File: config.mk
export PLATFORM = ihp-sg13g2
export DESIGN_NAME = shift_deserializer16
export DESIGN_NICKNAME = d
export VERILOG_FILES = /design/src/rtl/shift_pkg.sv /design/src/rtl/bit_counter.sv /design/src/rtl/shift_deserializer16.sv
export SDC_FILE = /design/constraint.sdc
export NUM_CORES = 1
export LEC_CHECK = 0
export BUFFER_PORTS_ARGS = -buffer_cell sg13g2_buf_2
export CAP_MARGIN = 40
export CORE_UTILIZATION = 47
export DETAILED_ROUTE_END_ITERATION = 6
export PLACE_DENSITY = 0.83
export SYNTH_ARGS = -nofsm -noshare
export SYNTH_HDL_FRONTEND = slang
export SYNTH_SLANG_ARGS = --single-unit
File: constraint.sdc
create_clock -name clk -period 0.85 [get_ports clk]
set_input_delay 0.0425 -clock clk [delete_from_list [all_inputs] [get_ports clk]]
set_output_delay 0.0425 -clock clk [all_outputs]
set_load 0.1 [all_outputs]
File: src/rtl/shift_pkg.sv
// Shared types and defaults for the shift-register serial link blocks.
package shift_pkg;

    typedef enum logic [1:0] {
        IDLE = 2'd0,
        RECV = 2'd1,
        FULL = 2'd2
    } deser_state_t;

    localparam int unsigned DEFAULT_WIDTH = 16;

endpackage

File: src/rtl/bit_counter.sv
// Saturating up-counter of accepted serial bits with a terminal flag one short of a full word.
module bit_counter #(
    parameter int unsigned WIDTH = 16,
    parameter int unsigned CNT_W = $clog2(WIDTH + 1)
) (
    input  logic             clk,
    input  logic             rst,
    input  logic             clr,
    input  logic             inc,
    output logic [CNT_W-1:0] count,
    output logic             last
);

    logic [CNT_W-1:0] count_q;

    always_ff @(posedge clk or negedge rst) begin
        if (!rst) begin
            count_q <= '0;
        end else if (clr) begin
            count_q <= '0;
        end else if (inc && count_q != CNT_W'(WIDTH)) begin
            count_q <= count_q + 1'b1;
        end
    end

    assign count = count_q;
    assign last  = (count_q == CNT_W'(WIDTH - 1));

endmodule

File: src/rtl/shift_deserializer16.sv
// MSB-first serial-to-parallel receiver: frames WIDTH bits into a word offered on valid/ready.
module shift_deserializer16
    import shift_pkg::*;
#(
    parameter int unsigned WIDTH = DEFAULT_WIDTH,
    parameter int unsigned CNT_W = $clog2(WIDTH + 1)
) (
    input  logic             clk,
    input  logic             rst,
    input  logic             start,
    input  logic             sin,
    input  logic             sin_valid,
    output logic [WIDTH-1:0] word_out,
    output logic             word_valid,
    input  logic             word_ready,
    output logic             busy,
    output logic [CNT_W-1:0] bit_count,
    output logic             overrun
);

    deser_state_t     state_q, state_d;
    logic [WIDTH-1:0] word_q, word_d;
    logic             valid_q, valid_d;
    logic             overrun_q, overrun_d;
    logic             cnt_clr, cnt_inc, cnt_last;

    bit_counter #(
        .WIDTH(WIDTH),
        .CNT_W(CNT_W)
    ) u_bit_counter (
        .clk  (clk),
        .rst  (rst),
        .clr  (cnt_clr),
        .inc  (cnt_inc),
        .count(bit_count),
        .last (cnt_last)
    );

    always_comb begin
        state_d   = state_q;
        word_d    = word_q;
        valid_d   = valid_q;
        overrun_d = overrun_q;
        cnt_clr   = 1'b0;
        cnt_inc   = 1'b0;
        case (state_q)
            IDLE: begin
                if (start) begin
                    state_d   = RECV;
                    word_d    = '0;
                    overrun_d = 1'b0;
                    cnt_clr   = 1'b1;
                end
            end
            RECV: begin
                // A restart discards any bit presented in the same cycle.
                if (start) begin
                    word_d  = '0;
                    cnt_clr = 1'b1;
                end else if (sin_valid) begin
                    word_d  = {word_q[WIDTH-2:0], sin};
                    cnt_inc = 1'b1;
                    if (cnt_last) begin
                        state_d = FULL;
                        valid_d = 1'b1;
                    end
                end
            end
            FULL: begin
                if (sin_valid && !(valid_q && word_ready && start)) begin
                    overrun_d = 1'b1;
                end
                if (valid_q && word_ready) begin
                    valid_d = 1'b0;
                    cnt_clr = 1'b1;
                    if (start) begin
                        state_d   = RECV;
                        word_d    = '0;
                        overrun_d = 1'b0;
                    end else begin
                        state_d = IDLE;
                    end
                end
            end
            default: state_d = IDLE;
        endcase
    end

    always_ff @(posedge clk or negedge rst) begin
        if (!rst) begin
            state_q   <= IDLE;
            word_q    <= '0;
            valid_q   <= 1'b0;
            overrun_q <= 1'b0;
        end else begin
            state_q   <= state_d;
            word_q    <= word_d;
            valid_q   <= valid_d;
            overrun_q <= overrun_d;
        end
    end

    assign word_out   = word_q;
    assign word_valid = valid_q;
    assign busy       = (state_q == RECV);
    assign overrun    = overrun_q;

endmodule

Yosys cells after proc, flatten, opt, wreduce, memory -nomap -nowiden
Index checks and enable logic that the tools add are counted.
{"block": "word_totals", "register_bits": 25, "in_bits": 6, "out_inout_bits": 24, "wordCells": 61}
{"block": "classes", "add_sub_neg": 1, "n_eq_ne": 10, "mux": 30, "n_reduce_logical": 15}
{"cell": "$mux W16", "count": 4}
{"cell": "$pmux W16 S3", "count": 1}
{"cell": "$mux W1", "count": 14}
{"cell": "$mux W2", "count": 5}
{"cell": "$mux W5", "count": 2}
{"cell": "$reduce_and A5 Y1", "count": 2}
{"cell": "$ne A2 B2 Y1 const B", "count": 4}
{"cell": "$pmux W1 S2", "count": 3}
{"cell": "$pmux W2 S3", "count": 1}
{"cell": "$reduce_bool A2 Y1", "count": 3}
{"cell": "$add A5 B1 Y5 const B", "count": 1}
{"cell": "$eq A5 B4 Y1 const B", "count": 1}
{"cell": "$ne A5 B5 Y1 const B", "count": 1}
{"cell": "$logic_and A1 B1 Y1", "count": 4}
{"cell": "$ne A3 B3 Y1 const B", "count": 1}
{"cell": "$reduce_and A3 Y1", "count": 1}
{"cell": "$reduce_bool A3 Y1", "count": 1}
{"cell": "$eq A2 B1 Y1 const B", "count": 1}
{"cell": "$eq A2 B2 Y1 const B", "count": 1}
{"cell": "$logic_not A2 Y1", "count": 1}
{"cell": "$ne A2 B1 Y1 const B", "count": 1}
{"cell": "$reduce_and A2 Y1", "count": 1}
{"cell": "$reduce_or A2 Y1", "count": 1}
{"cell": "$logic_not A1 Y1", "count": 1}

Longest topological paths before layout
Gate-level depths: netlist of the first run.
{"block": "logic_depth", "word_depth": 8, "ltp_mapped": 6, "depth_no_buf": 4}

By module
Synthesis of the first run repeated with hierarchy kept, for this count alone.
{"block": "hier_totals", "cells_unflattened": 145, "area_unflattened_um2": 2518.3}
{"module": "shift_deserializer16", "n_inst": 1, "cells_per_inst": 119, "area_per_inst_um2": 2073.8, "seq_area_each_um2": 979.8}
{"module": "bit_counter", "n_inst": 1, "cells_per_inst": 26, "area_per_inst_um2": 444.5, "seq_area_each_um2": 244.9}

Worst setup path before layout of the first run
No wires, ideal clock.
{"block": "synth_path", "path_kind": "register -> register", "startpoint": "reg state_q[0]", "endpoint": "reg word_q[10], in the netlist word_out[10]", "setup_time_ps": 121, "arrival_time_ps": 1473, "required_time_ps": 729, "path_slack_ps": -744, "path_stages_with_launch": 7, "n_path_buf": 2, "synth_period_minus_slack_ps": 1594, "path_cell_list": "dfrbpq_1 > nor2b_1 > a221oi_1 > buf_2 > buf_8 > a22oi_1 > inv_1"}
{"block": "synth_between", "elab_chain_len": 3, "word_cells_on_any_way": 8, "classes_between": "4 x eq/ne; 1 x mux; 3 x reduce/logical"}
{"element": "start: declaration", "line_no": "shift_deserializer16.sv:21", "rtl": "deser_state_t state_q, state_d;"}
{"element": "start signal: assignment", "line_no": "shift_deserializer16.sv:96", "rtl": "state_q <= state_d;"}
{"element": "$eq A2 B1 Y1 (*)"}
{"element": "via busy", "line_no": "shift_deserializer16.sv:16", "rtl": "output logic busy,"}
{"element": "$ne A3 B3 Y1 (no line) or $reduce_bool A3 Y1 (tied branches)"}
{"element": "$reduce_and A3 Y1 (no line)"}
{"element": "end signal: assignment", "line_no": "shift_deserializer16.sv:97", "rtl": "word_q <= word_d;"}
{"element": "end: declaration", "line_no": "shift_deserializer16.sv:22", "rtl": "logic [WIDTH-1:0] word_q, word_d;"}
Mark *: on every way through the listed nets, which the timed path passes. The rest lies on a longest branch.
A chain may end at the register's enable or synchronous reset.

Final worst setup path of the first run
{"block": "layout_path", "startpoint": "reg state_q[1]", "endpoint": "reg u_bit_counter.count_q[4], in the netlist u_bit_counter.count[4]"}
{"block": "layout_between", "elab_chain_len": 4, "word_cells_on_any_way": 9, "classes_between": "2 x eq/ne; 3 x mux; 4 x reduce/logical"}
{"element": "$eq A2 B1 Y1 or $logic_not A2 Y1 (tied branches)", "line_no": "shift_deserializer16.sv:46", "rtl": "case (state_q)"}
{"element": "$reduce_or A2 Y1 (no line) or $mux W1 (tied branches)"}
{"element": "$pmux W1 S2 or $logic_and A1 B1 Y1 (tied branches)", "line_no": "shift_deserializer16.sv:46, bit_counter.sv:21"}
{"element": "$mux W5 or $reduce_bool A2 Y1 (tied branches)"}
{"element": "end signal: assignment", "line_no": "bit_counter.sv:22", "rtl": "count_q <= count_q + 1'b1;"}
{"element": "end: declaration", "line_no": "bit_counter.sv:14", "rtl": "logic [CNT_W-1:0] count_q;"}
Parallel ways exist; a longest one is shown, timed or not.

==> summary.txt, run 1 <==
Floorplan
  – FP Rows: 16
  – Core ar.: slightly below 4000 µm²
  – Die height: roughly 100 µm
  – I/O pins: 30
  – Die W: roughly 100 µm
  – Well Taps: 0
  – Initial Utilization: 50.47%
  – Die ar.: between 9000 and 10000 µm²

Setup path
  – Worst EP arrival: about 1100 ps
  – R2R Setup Slk: -100 ps
  – Crit path kind: reg2reg
  – Reg-to-reg startpoint: state_q[1]$_DFFE_PN0P_
  – Startpoint types: flip-flop
  – Setup crit end: u_bit_counter.count[4]$_DFFE_PN0P_
  – Depth of the worst register-to-register path: 6
  – Required @ worst endpoint: 970 ps
  – Worst setup path start: state_q[1]$_DFFE_PN0P_
  – FF-to-FF End: u_bit_counter.count[4]$_DFFE_PN0P_
  – Crit. End Element: flip-flop
  – Worst Path Max Fanout: 4

Pwr
  – Int Power: 1.758 mW
  – Reg power frac: 75.0%
  – Clk network pwr share: 18.2%
  – Pwr per Cell Area: 829.8 nW/µm²
  – Combinational share of power: 6.8%
  – Psw: roughly 0.35 mW
  – Design Power: 2.111 mW
  – Max VDD drop: 6751 µV
  – Static Leak: 97.50 nW
  – Switching Share: 16.71%

STA
  – Slew @ Worst Pin: 220.4 ps
  – Max-fanout violation count: 0
  – Final period utilization: 111.6%
  – Tmin final: 948.3 ps
  – Setup ws final: -98.28 ps
  – Max-slew violation count: 0
  – RSZ-0062 raised after global routing: yes
  – FMAX: between 1000 and 1500 MHz
  – Setup violations, final: 23
  – Final clock skew: 15.17 ps
  – Worst rel slew slack: 91.21%
  – Final hold vios: 0

Synthesis
  – Ys Warns: 1
  – Mapped Nets: 109
  – Post-Synthesis Cells: approximately 100
  – Syn Area/Cell: 19.06 µm²
  – Synth Cell Area: 1963 µm²
  – Register area share after synthesis: around 62%
  – Yosys reg bits: 25
  – Netlist cell types: 22

Place
  – DP Wirelength: 3.057 mm
  – IO buf count: 29
  – # placed instances: 150
  – Area post-placement: 2370 µm²
  – Pre-CTS setup slack: -79.89 ps
  – GPL Wtd Cong: approximately 0.48

Global routing
  – Vias in the first global route: 979
  – Total gr overflow: 0
  – First-pass GRT wire length: 6.307 mm
  – Largest net degree at the start of global routing: 9
  – Overall routing resource usage: between 6 and 7%
  – Initial antenna violation count: 0

Cells and area
  – N_diodes: 0
  – Footprint of the multi-input gates: 580.6 µm²
  – Synth-to-layout area growth: 29.57%
  – Core Util, Final: about two thirds
  – Final Non-Filler Cells: 160
  – Nets: 165
  – Post-route cell area: 2544 µm²
  – Storage cell area: 1239 µm²
  – Fillers: 208
  – Share of cells above drive strength 1: 36.88%

Clocking
  – CTS max path bufs: 2
  – Clock root buffer: buf_2
  – CTS sink cnt: 25
  – H-tree levels: 2
  – Clk Latency, worst-skew pair: 220 ps
  – Cts-stage hold buffer count: 0
  – Clock transition at the registers of the reported paths: 80 ps
  – CTS buffer count: 5
  – CTS tree: done

Run status
  – Status: finished with violations
  – Failing checks: negative setup slack

Hold path
  – Worst hold start: sin
  – Hold Crit Class: in2reg
  – Worst hold stages: 3

Route
  – Post-route ant nets: 0
  – DRT Wirelength: 4.083 mm
  – Metal4 WL post-DR: 59 µm
  – WL Metal3: 1.759 mm
  – DR vias/cell: 5.731
  – Initial drt markers: 34
  – DR vias: 917
  – Drt wl/cell: between 20 and 30 µm
  – Drt first pass iters: 4
  – Wl on Metal2: 2.264 mm
  – DR DRC count: 0

Flow run
  – Max_cap viols: 0
-- placed cells by master (no fill, tap or decap) --
cell type,n
o21ai_1,1
nor2_1,3
or4_1,2
buf_4,3
inv_1,26
nor3_2,2
a21o_1,1
nor2b_2,1
buf_1,13
buf_2,36
or3_1,1
nor3_1,1
a221oi_1,2
or2_2,1
xnor2_1,3
nor4_2,1
a21oi_1,3
nand3b_1,1
dfrbpq_1,17
nor2_2,1
nand3_1,1
dfrbpq_2,8
nor2b_1,3
a22oi_1,18
and2_1,1
nand2_1,4
buf_8,5
a21oi_2,1
-- per-layer routing --
metal,share of wire (%),global-route usage [%]
Metal2,55,16.47
Metal4,1.4,0.1502
Metal5,0,0
Metal3,43,8.631
-- layout make-up --
| type | instances | share of cell area (%) |
|---|---|---|
| repair buffers | 52 | 21.11 |
| clock buffers | 5 | 1.783 |
| flip-flops and latches | 25 | 48.72 |
| clock inverters | 3 | 0.6419 |
| multi-input cells | 52 | 22.82 |
| inverters | 23 | 4.922 |
-- power groups by stage --
stage	registers [mW]	clock network, mW	logic [mW]
after floorplan	1.66	0	0.0387
after global placement	1.62	0	0.120
after detailed placement	1.62	0	0.124
after CTS	1.58	0.398	0.130
after global routing	1.58	0.434	0.153
final	1.58	0.383	0.143
-- Yosys cell counts --
cell       n  area [µm²]
or2_2      1       10.89
inv_1     23       125.2
nor2_2     1       10.89
and2_1     1       9.072
dfrbpq_1  25        1225
nand2_1    4       29.03
xnor2_1    3       43.55
or4_1      2       29.03
a21o_1     1       12.70
or3_1      1       12.70
nor3_1     3       27.22
nor2_1     3       21.77
o21ai_1    1       9.072
nand3b_1   1       12.70
a22oi_1   18       195.3
a21oi_1    4       36.29
buf_2      1       9.072
nand3_1    1       9.072
nor4_2     1       21.77
buf_8      2       47.17
nor2b_1    4       36.29
a221oi_1   2       29.03
-- registers in the layout (all words and copies together) (netlist names) --
register	count
word_valid	1
overrun	1
word_out	16
state_q	2
u_bit_counter.count	5
-- cells by family (layout without fill, tap and decap cells) --
| logic type | count (synthesis) | in the layout | share of synthesized area (%) |
|---|---|---|---|
| XOR/XNOR | 3 | 3 | 2.219 |
| buffers and inverters | 26 | 83 | 9.245 |
| AO/OA/AOI/OAI | 26 | 26 | 14.39 |
| flip-flops | 25 | 25 | 62.41 |
| AND/OR/NAND/NOR | 23 | 23 | 11.74 |
-- repair_timing --
item	CTS	global route
pin swaps	11	17
setup buffers	0	3
endpoints found under the setup margin	23	27
resized for setup	8	8
gates cloned	0	0
-- through the flow --
stage / hold WS (ps) / setup TNS [ps]
after floorplan: 139.5 / -6009
after global placement: 240.8 / -228.1
after detailed placement: 250.2 / -745.8
after CTS: 14.12 / -1095
after global routing: 10.26 / -3259
final: 25.18 / -1300
-- worst max-delay path: stages (launching register included) --
cell	delay [ps]
dfrbpq_2	220
nand3b_1	100
buf_4	100
buf_8	70
nor4_2	160
xnor2_1	140
nor2_1	50
-- how the worst min path moves through the flow --
stage | slack (ps) | end
2_1_floorplan | 140 | overrun$_DFFE_PN0P_
3_3_place_gp | 240 | word_out[0]$_DFFE_PN0P_
3_5_place_dp | 250 | word_out[0]$_DFFE_PN0P_
4_1_cts | 10 | word_out[0]$_DFFE_PN0P_
5_1_grt | 10 | word_out[0]$_DFFE_PN0P_
6_report | 30 | word_out[0]$_DFFE_PN0P_
Note: power is estimated with default switching activity, not from simulation.
==> inputs of run 2 (changes only) <==
--- a/config.mk
+++ b/config.mk
@@ -5,9 +5,10 @@
 export SDC_FILE = /design/constraint.sdc
 export NUM_CORES = 1
 export LEC_CHECK = 0
+export ABC_AREA = 1
 export BUFFER_PORTS_ARGS = -buffer_cell sg13g2_buf_2
 export CAP_MARGIN = 40
-export CORE_UTILIZATION = 47
+export CORE_UTILIZATION = 48
 export DETAILED_ROUTE_END_ITERATION = 6
 export PLACE_DENSITY = 0.83
 export SYNTH_ARGS = -nofsm -noshare
==> summary.txt, run 2 <==
Floorplan
  – Initial Utilization: 50.80% (+0.33 points)
  – Die height: 102.6 µm (+3.0%)
  – FP Rows: 17 (+1)
  – Well Taps: 0 (unchanged)
  – I/O pins: 30 (unchanged)
  – Die W: 102.6 µm (+3.0%)
  – Die ar.: 10530 µm² (+6.1%)
  – Core ar.: 4318 µm² (+11%)

Route
  – DR vias: 1214 (+32%)
  – WL Metal3: 1.959 mm (+11%)
  – Drt wl/cell: 24.36 µm (-4.5%)
  – DR DRC count: 0 (unchanged)
  – Drt first pass iters: 4 (unchanged)
  – Initial drt markers: 130 (+280%)
  – Post-route ant nets: 0 (unchanged)
  – DR vias/cell: 5.837 (+1.8%)
  – Wl on Metal2: 2.877 mm (+27%)
  – DRT Wirelength: 5.067 mm (+24%)
  – Metal4 WL post-DR: 230 µm (+290%)

Setup path
  – Slowest cell delay on critical path: 260 ps (+40 ps)
  – Top delay family on crit path: simple AND/OR/NAND/NOR gates
  – Crit path kind: reg2reg
  – R2R Setup Slk: -120 ps (-20 ps)
  – CP max stage cell: dfrbpq_2
  – FF-to-FF End: word_out[13]$_DFFE_PN0P_
  – Worst EP arrival: 1050 ps (about the same)
  – Startpoint types: flip-flop
  – Crit-path cells: inv_2 > nor2_2 > o21ai_1 > nand2_2 > buf_8 > nand3_1 > o21ai_1
  – Critical path buffers and inverters: 2 (unchanged)
  – Crit path top cell by count: o21ai_1
  – Depth of the worst register-to-register path: 7 (+1)
  – Worst Path Max Fanout: 6 (+2)
  – Reg-to-reg startpoint: state_q[0]$_DFFE_PN0P_
  – Crit. End Element: flip-flop
  – Required @ worst endpoint: 930 ps (-40 ps)

Synthesis
  – Ys Warns: 1 (unchanged)
  – Post-synth top area share: 55.83% (-6.6 points)
  – Register area share after synthesis: 55.83% (-6.6 points)
  – Synth area leaders: dfrbpq_1 56%, nand3_1 9.1%, o21ai_1 7.4%
  – Synth area leader: dfrbpq_1
  – Post-Synthesis Cells: 140 (+36%)
  – Synth top cells by count: 25 x dfrbpq_1, 25 x inv_1, 22 x nand3_1
  – Yosys reg bits: 25 (unchanged)
  – Post-synth top flop: dfrbpq_1
  – Mapped Nets: 146 (+34%)
  – Netlist cell types: 18 (-18%)
  – Syn Area/Cell: 15.67 µm² (-18%)
  – Synth Cell Area: 2194 µm² (+12%)

Place
  – DP Wirelength: 3.300 mm (+7.9%)
  – GPL Wtd Cong: 0.4745 (-1.8%)
  – Pre-CTS setup slack: -76.71 ps (+3.174 ps)
  – IO buf count: 29 (unchanged)

Global routing
  – Overall routing resource usage: 6.982% (+0.92 points)
  – Largest net degree at the start of global routing: 9 (unchanged)
  – Total gr overflow: 0 (unchanged)
  – Vias in the first global route: 1125 (+15%)
  – First-pass GRT wire length: 7.812 mm (+24%)
  – Initial antenna violation count: 0 (unchanged)

Pwr
  – Max VDD drop: 5890 µV (-13%)
  – Int Power: 1.786 mW (+1.6%)
  – Combinational share of power: 9.7% (+2.9 points)
  – Psw: 0.4146 mW (+18%)
  – Static Leak: 105.1 nW (+7.8%)
  – Design Power: 2.200 mW (+4.2%)
  – Clk network pwr share: 18.0% (-0.2 points)
  – Pwr per Cell Area: 743.5 nW/µm² (-10%)
  – Switching Share: 18.84% (+2.1 points)
  – Reg power frac: 72.2% (-2.8 points)

Flow run
  – Max_cap viols: 0 (unchanged)

Clocking
  – CTS sink cnt: 25 (unchanged)
  – Clk Latency, worst-skew pair: 220 ps (about the same)
  – Clock root buffer: buf_2
  – CTS buffer count: 5 (unchanged)
  – Clock transition at the registers of the reported paths: 90 ps (about the same)
  – CTS max path bufs: 2 (unchanged)
  – CTS tree: done
  – H-tree levels: 2 (unchanged)

Cells and area
  – Max FFs per register: 16 (unchanged)
  – Synth-to-layout area growth: 34.91%
  – Most frequent cells in the layout: 36 x buf_2, 25 x inv_1, 23 x buf_1
  – Share of cells above drive strength 1: 38.94% (+2.1 points)
  – Commonest non-fill, non-tap cell in the layout: buf_2
  – N_diodes: 0 (unchanged)
  – Nets: 213 (+29%)

STA
  – Final clock skew: 13.77 ps (-1.400 ps)
  – Max-fanout violation count: 0 (unchanged)
  – Final period utilization: 114.3% (+2.7 points)
  – Max-slew violation count: 0 (unchanged)
  – Setup ws final: -121.6 ps (-23.32 ps)
  – Tmin final: 971.6 ps (+23.32 ps)
  – FMAX: 1029 MHz (-2.4%)
  – Hold Slack: 30.23 ps (+5.052 ps)
  – Final hold vios: 0 (unchanged)
  – Setup violations, final: 23 (unchanged)
  – Slew @ Worst Pin: 250.9 ps (+30.51 ps)
  – RSZ-0062 raised after global routing: yes
  – Worst rel slew slack: 89.99% (-1.2 points)

Run status
  – Failing checks: negative setup slack
  – Status: finished with violations

Hold path
  – Hold Crit Class: in2async
[run 2: through the flow]
| step | cells | area, µm² | setup TNS (ps) | utilization (%) |
|---|---|---|---|---|
| 5_1_grt | 208 | 2959 | -3225 | 68.53 |
| 2_1_floorplan | 140 | 2257 | -4631 | - |
| 4_1_cts | 208 | 2921 | -903.5 | 67.65 |
| 6_report | 208 | 2959 | -1697 | 68.53 |
| 3_3_place_gp | 182 | 2586 | -26.23 | 59.87 |
| 3_5_place_dp | 182 | 2586 | -965.6 | 59.87 |
[run 2: worst reg2reg max path, stage by stage (launching register included)]
cell	delay, ps
dfrbpq_2	260
inv_2	40
nor2_2	50
o21ai_1	70
nand2_2	110
buf_8	110
nand3_1	130
o21ai_1	70
[run 2: logic make-up (layout without fill, tap and decap cells)]
family                 after synthesis  after routing  share of synthesized area, %
buffers and inverters               30             98                         9.016
DFF                                 25             25                         55.83
and+or+nand+nor                     61             61                         24.90
AOI/OAI and AO/OA                   24             24                         10.25
[run 2: how the worst max path moves through the flow]
stage                           startpoint                                 end  cells past startpoint
floorplan           state_q[0]$_DFFE_PN0P_            word_out[12]$_DFFE_PN0P_                      7
global route        state_q[1]$_DFFE_PN0P_            word_out[11]$_DFFE_PN0P_                      7
detailed placement  state_q[1]$_DFFE_PN0P_  u_bit_counter.count[3]$_DFFE_PN0P_                      5
finish              state_q[0]$_DFFE_PN0P_            word_out[13]$_DFFE_PN0P_                      7
CTS                 state_q[0]$_DFFE_PN0P_  u_bit_counter.count[2]$_DFFE_PN0P_                      5
global placement    state_q[0]$_DFFE_PN0P_             word_out[6]$_DFFE_PN0P_                      5
[run 2: layer usage]
metal / share of wire (%) / GRT usage [%]
Metal5: 0 / 0
Metal4: 4.5 / 0.1392
Metal3: 39 / 8.595
Metal2: 57 / 20.97
[run 2: timing repair]
action                                  CTS  global route
hold buffers                              1             1
setup buffers                            17             9
hold endpoints to repair                  1             1
endpoints found under the setup margin   22            26
gates resized for setup                  18             8
pin swaps                                21            15
[run 2: layout make-up]
cell class,count,area (µm²)
Multi-Input combinational cell,85,823.7
Clock buffer,5,45.36
Inverter,26,152.4
Fill cell,209,1359
Timing Repair Buffer,64,682.2
Clock inverter,3,16.33
Sequential cell,25,1239
[run 2: power by group through the flow]
stage               Combinational, mW  Clock, mW  Sequential [mW]
global route                    0.226      0.453             1.59
CTS                             0.201      0.398             1.59
finish                          0.214      0.396             1.59
floorplan                      0.0623          0             1.68
detailed placement              0.167          0             1.63
global placement                0.163          0             1.62
==> inputs of run 3 (changes only) <==
--- a/config.mk
+++ b/config.mk
@@ -8,9 +8,9 @@
 export ABC_AREA = 1
 export BUFFER_PORTS_ARGS = -buffer_cell sg13g2_buf_2
 export CAP_MARGIN = 40
-export CORE_UTILIZATION = 48
+export CORE_UTILIZATION = 40
 export DETAILED_ROUTE_END_ITERATION = 6
-export PLACE_DENSITY = 0.83
+export PLACE_DENSITY = 0.72
 export SYNTH_ARGS = -nofsm -noshare
 export SYNTH_HDL_FRONTEND = slang
 export SYNTH_SLANG_ARGS = --single-unit
==> summary.txt, run 3 (synthesis gave the netlist of run 2 again) <==
Run status
  – Status: finished with violations
  – Failing checks: negative setup slack

Floorplan
  – Initial Utilization: 41.59% (-9.2 points)
  – Die ar.: 11890 µm² (+13%)
  – I/O pins: 30 (unchanged)
  – Core ar.: 5274 µm² (+22%)
  – Well Taps: 0 (unchanged)
  – Die W: 109.1 µm (+6.3%)
  – FP Rows: 19 (+2)
  – Die height: 109.1 µm (+6.3%)

Route
  – Wl on Metal2: 2.241 mm (-22%)
  – DR DRC count: 0 (unchanged)
  – Metal4 WL post-DR: 28 µm (-88%)
  – DRT Wirelength: 4.117 mm (-19%)
  – WL Metal3: 1.848 mm (-5.7%)
  – Initial drt markers: 46 (-65%)
  – Drt first pass iters: 4 (unchanged)
  – DR vias/cell: 5.449 (-6.6%)
  – DR vias: 1079 (-11%)
  – Post-route ant nets: 0 (unchanged)
  – Drt wl/cell: 20.79 µm (-15%)

STA
  – Setup_tns: -216.7 ps (+1480 ps)
  – Max-fanout violation count: 0 (unchanged)
  – Final period utilization: 103.9% (-10 points)
  – Slew @ Worst Pin: 220.3 ps (-30.67 ps)
  – Worst rel slew slack: 91.22% (+1.2 points)
  – FMAX: 1132 MHz (+10%)
  – Setup violations, final: 12 (-48%)
  – Max-slew violation count: 0 (unchanged)
  – Final clock skew: 6.453 ps (-7.316 ps)
  – Tmin final: 883.4 ps (-88.19 ps)
  – Setup ws final: -33.41 ps (+88.19 ps)
  – Final hold vios: 0 (unchanged)
  – RSZ-0062 raised after global routing: yes

Place
  – IO buf count: 29 (unchanged)
  – # placed instances: 181 (-0.55%)
  – DP Wirelength: 3.068 mm (-7.0%)
  – GPL Wtd Cong: 0.4850 (+2.2%)

Cells and area
  – Commonest non-fill, non-tap cell in the layout: buf_2
  – Synth-to-layout area growth: 30.36%
  – N_diodes: 0 (unchanged)
  – Core Util, Final: 54.21% (-14 points)
  – Final Non-Filler Cells: 198 (-4.8%)
  – Max FFs per register: 16 (unchanged)
  – Nets: 203 (-4.7%)
  – Share of cells above drive strength 1: 42.42% (+3.5 points)
  – Most frequent cells in the layout: 35 x buf_2, 26 x inv_1, 22 x nand3_1
  – Footprint of the multi-input gates: 836.4 µm² (+1.5%)
  – Fillers: 314 (+50%)
  – Storage cell area: 1239 µm² (unchanged)

Pwr
  – Max VDD drop: 5762 µV (-2.2%)
  – Static Leak: 164.8 nW (+57%)
  – Pwr per Cell Area: 796.6 nW/µm² (+7.1%)
  – Design Power: 2.278 mW (+3.5%)

Global routing
  – Largest net degree at the start of global routing: 9 (unchanged)
  – First-pass GRT wire length: 6.811 mm (-13%)
  – Total gr overflow: 0 (unchanged)
  – Initial antenna violation count: 0 (unchanged)
  – Vias in the first global route: 1157 (+2.8%)
  – Overall routing resource usage: 5.092% (-1.9 points)

Setup path
  – Worst Path Max Fanout: 6 (unchanged)
  – Startpoint types: flip-flop
  – FF-to-FF End: word_out[12]$_DFFE_PN0P_
  – Reg-to-reg startpoint: state_q[1]$_DFFE_PN0P_
  – R2R Setup Slk: -30 ps (+90 ps)
  – Required @ worst endpoint: 910 ps (-20 ps)
  – Worst EP arrival: 950 ps (-100 ps)
  – Depth of the worst register-to-register path: 7 (unchanged)
  – Crit path kind: reg2reg
  – Crit. End Element: flip-flop

Clocking
  – Cts-stage hold buffer count: 0 (-1)
  – Clock root buffer: buf_4
  – H-tree levels: 2 (unchanged)
  – CTS sink cnt: 25 (unchanged)
  – CTS buffer count: 5 (unchanged)
  – CTS tree: done
  – CTS max path bufs: 2 (unchanged)
  – Clk Latency, worst-skew pair: 200 ps (-20 ps)
  – Clock transition at the registers of the reported paths: 50 ps (-40 ps)

Hold path
  – Hold Crit Class: in2reg
  – Worst hold start: sin
  – Hold Crit Endpoint: word_out[0]$_DFFE_PN0P_
  – Worst hold stages: 3

Flow run
  – Max_cap viols: 0 (unchanged)
[run 3: worst max path at each step]
stage	endpoint	cells after the start	from
after floorplan	word_out[12]$_DFFE_PN0P_	7	state_q[0]$_DFFE_PN0P_
after global placement	u_bit_counter.count[3]$_DFFE_PN0P_	5	state_q[0]$_DFFE_PN0P_
after detailed placement	u_bit_counter.count[3]$_DFFE_PN0P_	5	state_q[0]$_DFFE_PN0P_
after CTS	word_out[14]$_DFFE_PN0P_	7	state_q[1]$_DFFE_PN0P_
after global routing	word_out[6]$_DFFE_PN0P_	7	state_q[1]$_DFFE_PN0P_
final	word_out[12]$_DFFE_PN0P_	7	state_q[1]$_DFFE_PN0P_
[run 3: through the flow]
| stage | hold slack, ps | instance area (µm²) | setup slack (ps) |
|---|---|---|---|
| final | 27.52 | 2859 | -33.41 |
| after floorplan | 125.0 | 2257 | -280.1 |
| after CTS | 17.42 | 2760 | -19.07 |
| after global routing | 22.49 | 2859 | -113.6 |
| after global placement | 220.0 | 2576 | -20.87 |
| after detailed placement | 233.4 | 2576 | -27.26 |
[run 3: repair_timing]
action,CTS,global route
setup buffers,6,3
cloned,0,0
pin swaps,3,6
resized for setup,9,14
setup endpoints to repair,19,24
[run 3: final cells by class]
| type | count | area share (%) |
|---|---|---|
| repair buffers | 54 | 19.04 |
| inverters | 26 | 5.266 |
| flip-flops and latches | 25 | 43.34 |
| clock buffers | 5 | 2.538 |
| clock inverters | 3 | 0.5711 |
| multi-input cells | 85 | 29.25 |
[run 3: per-layer routing]
metal   vias up  share of wire (%)  global-route usage [%]
Metal5        -                  0                       0
Metal4        0               0.68                       0
Metal3       10                 45                   8.200
Metal2      484                 54                   12.77
Metal1      585                  -                       -
[run 3: where the power goes]
part           total, mW  internal (mW)  switching [mW]
Combinational      0.189         0.0612           0.128
Clock              0.485          0.228           0.257
Sequential          1.60           1.59         0.00990
[run 3: critical path, stage by stage (launching register included)]
cell	delay, ps
dfrbpq_2	210
inv_4	40
nor2_2	60
nand2_2	60
nand2_2	40
nand2_2	120
buf_2	140
o21ai_1	90
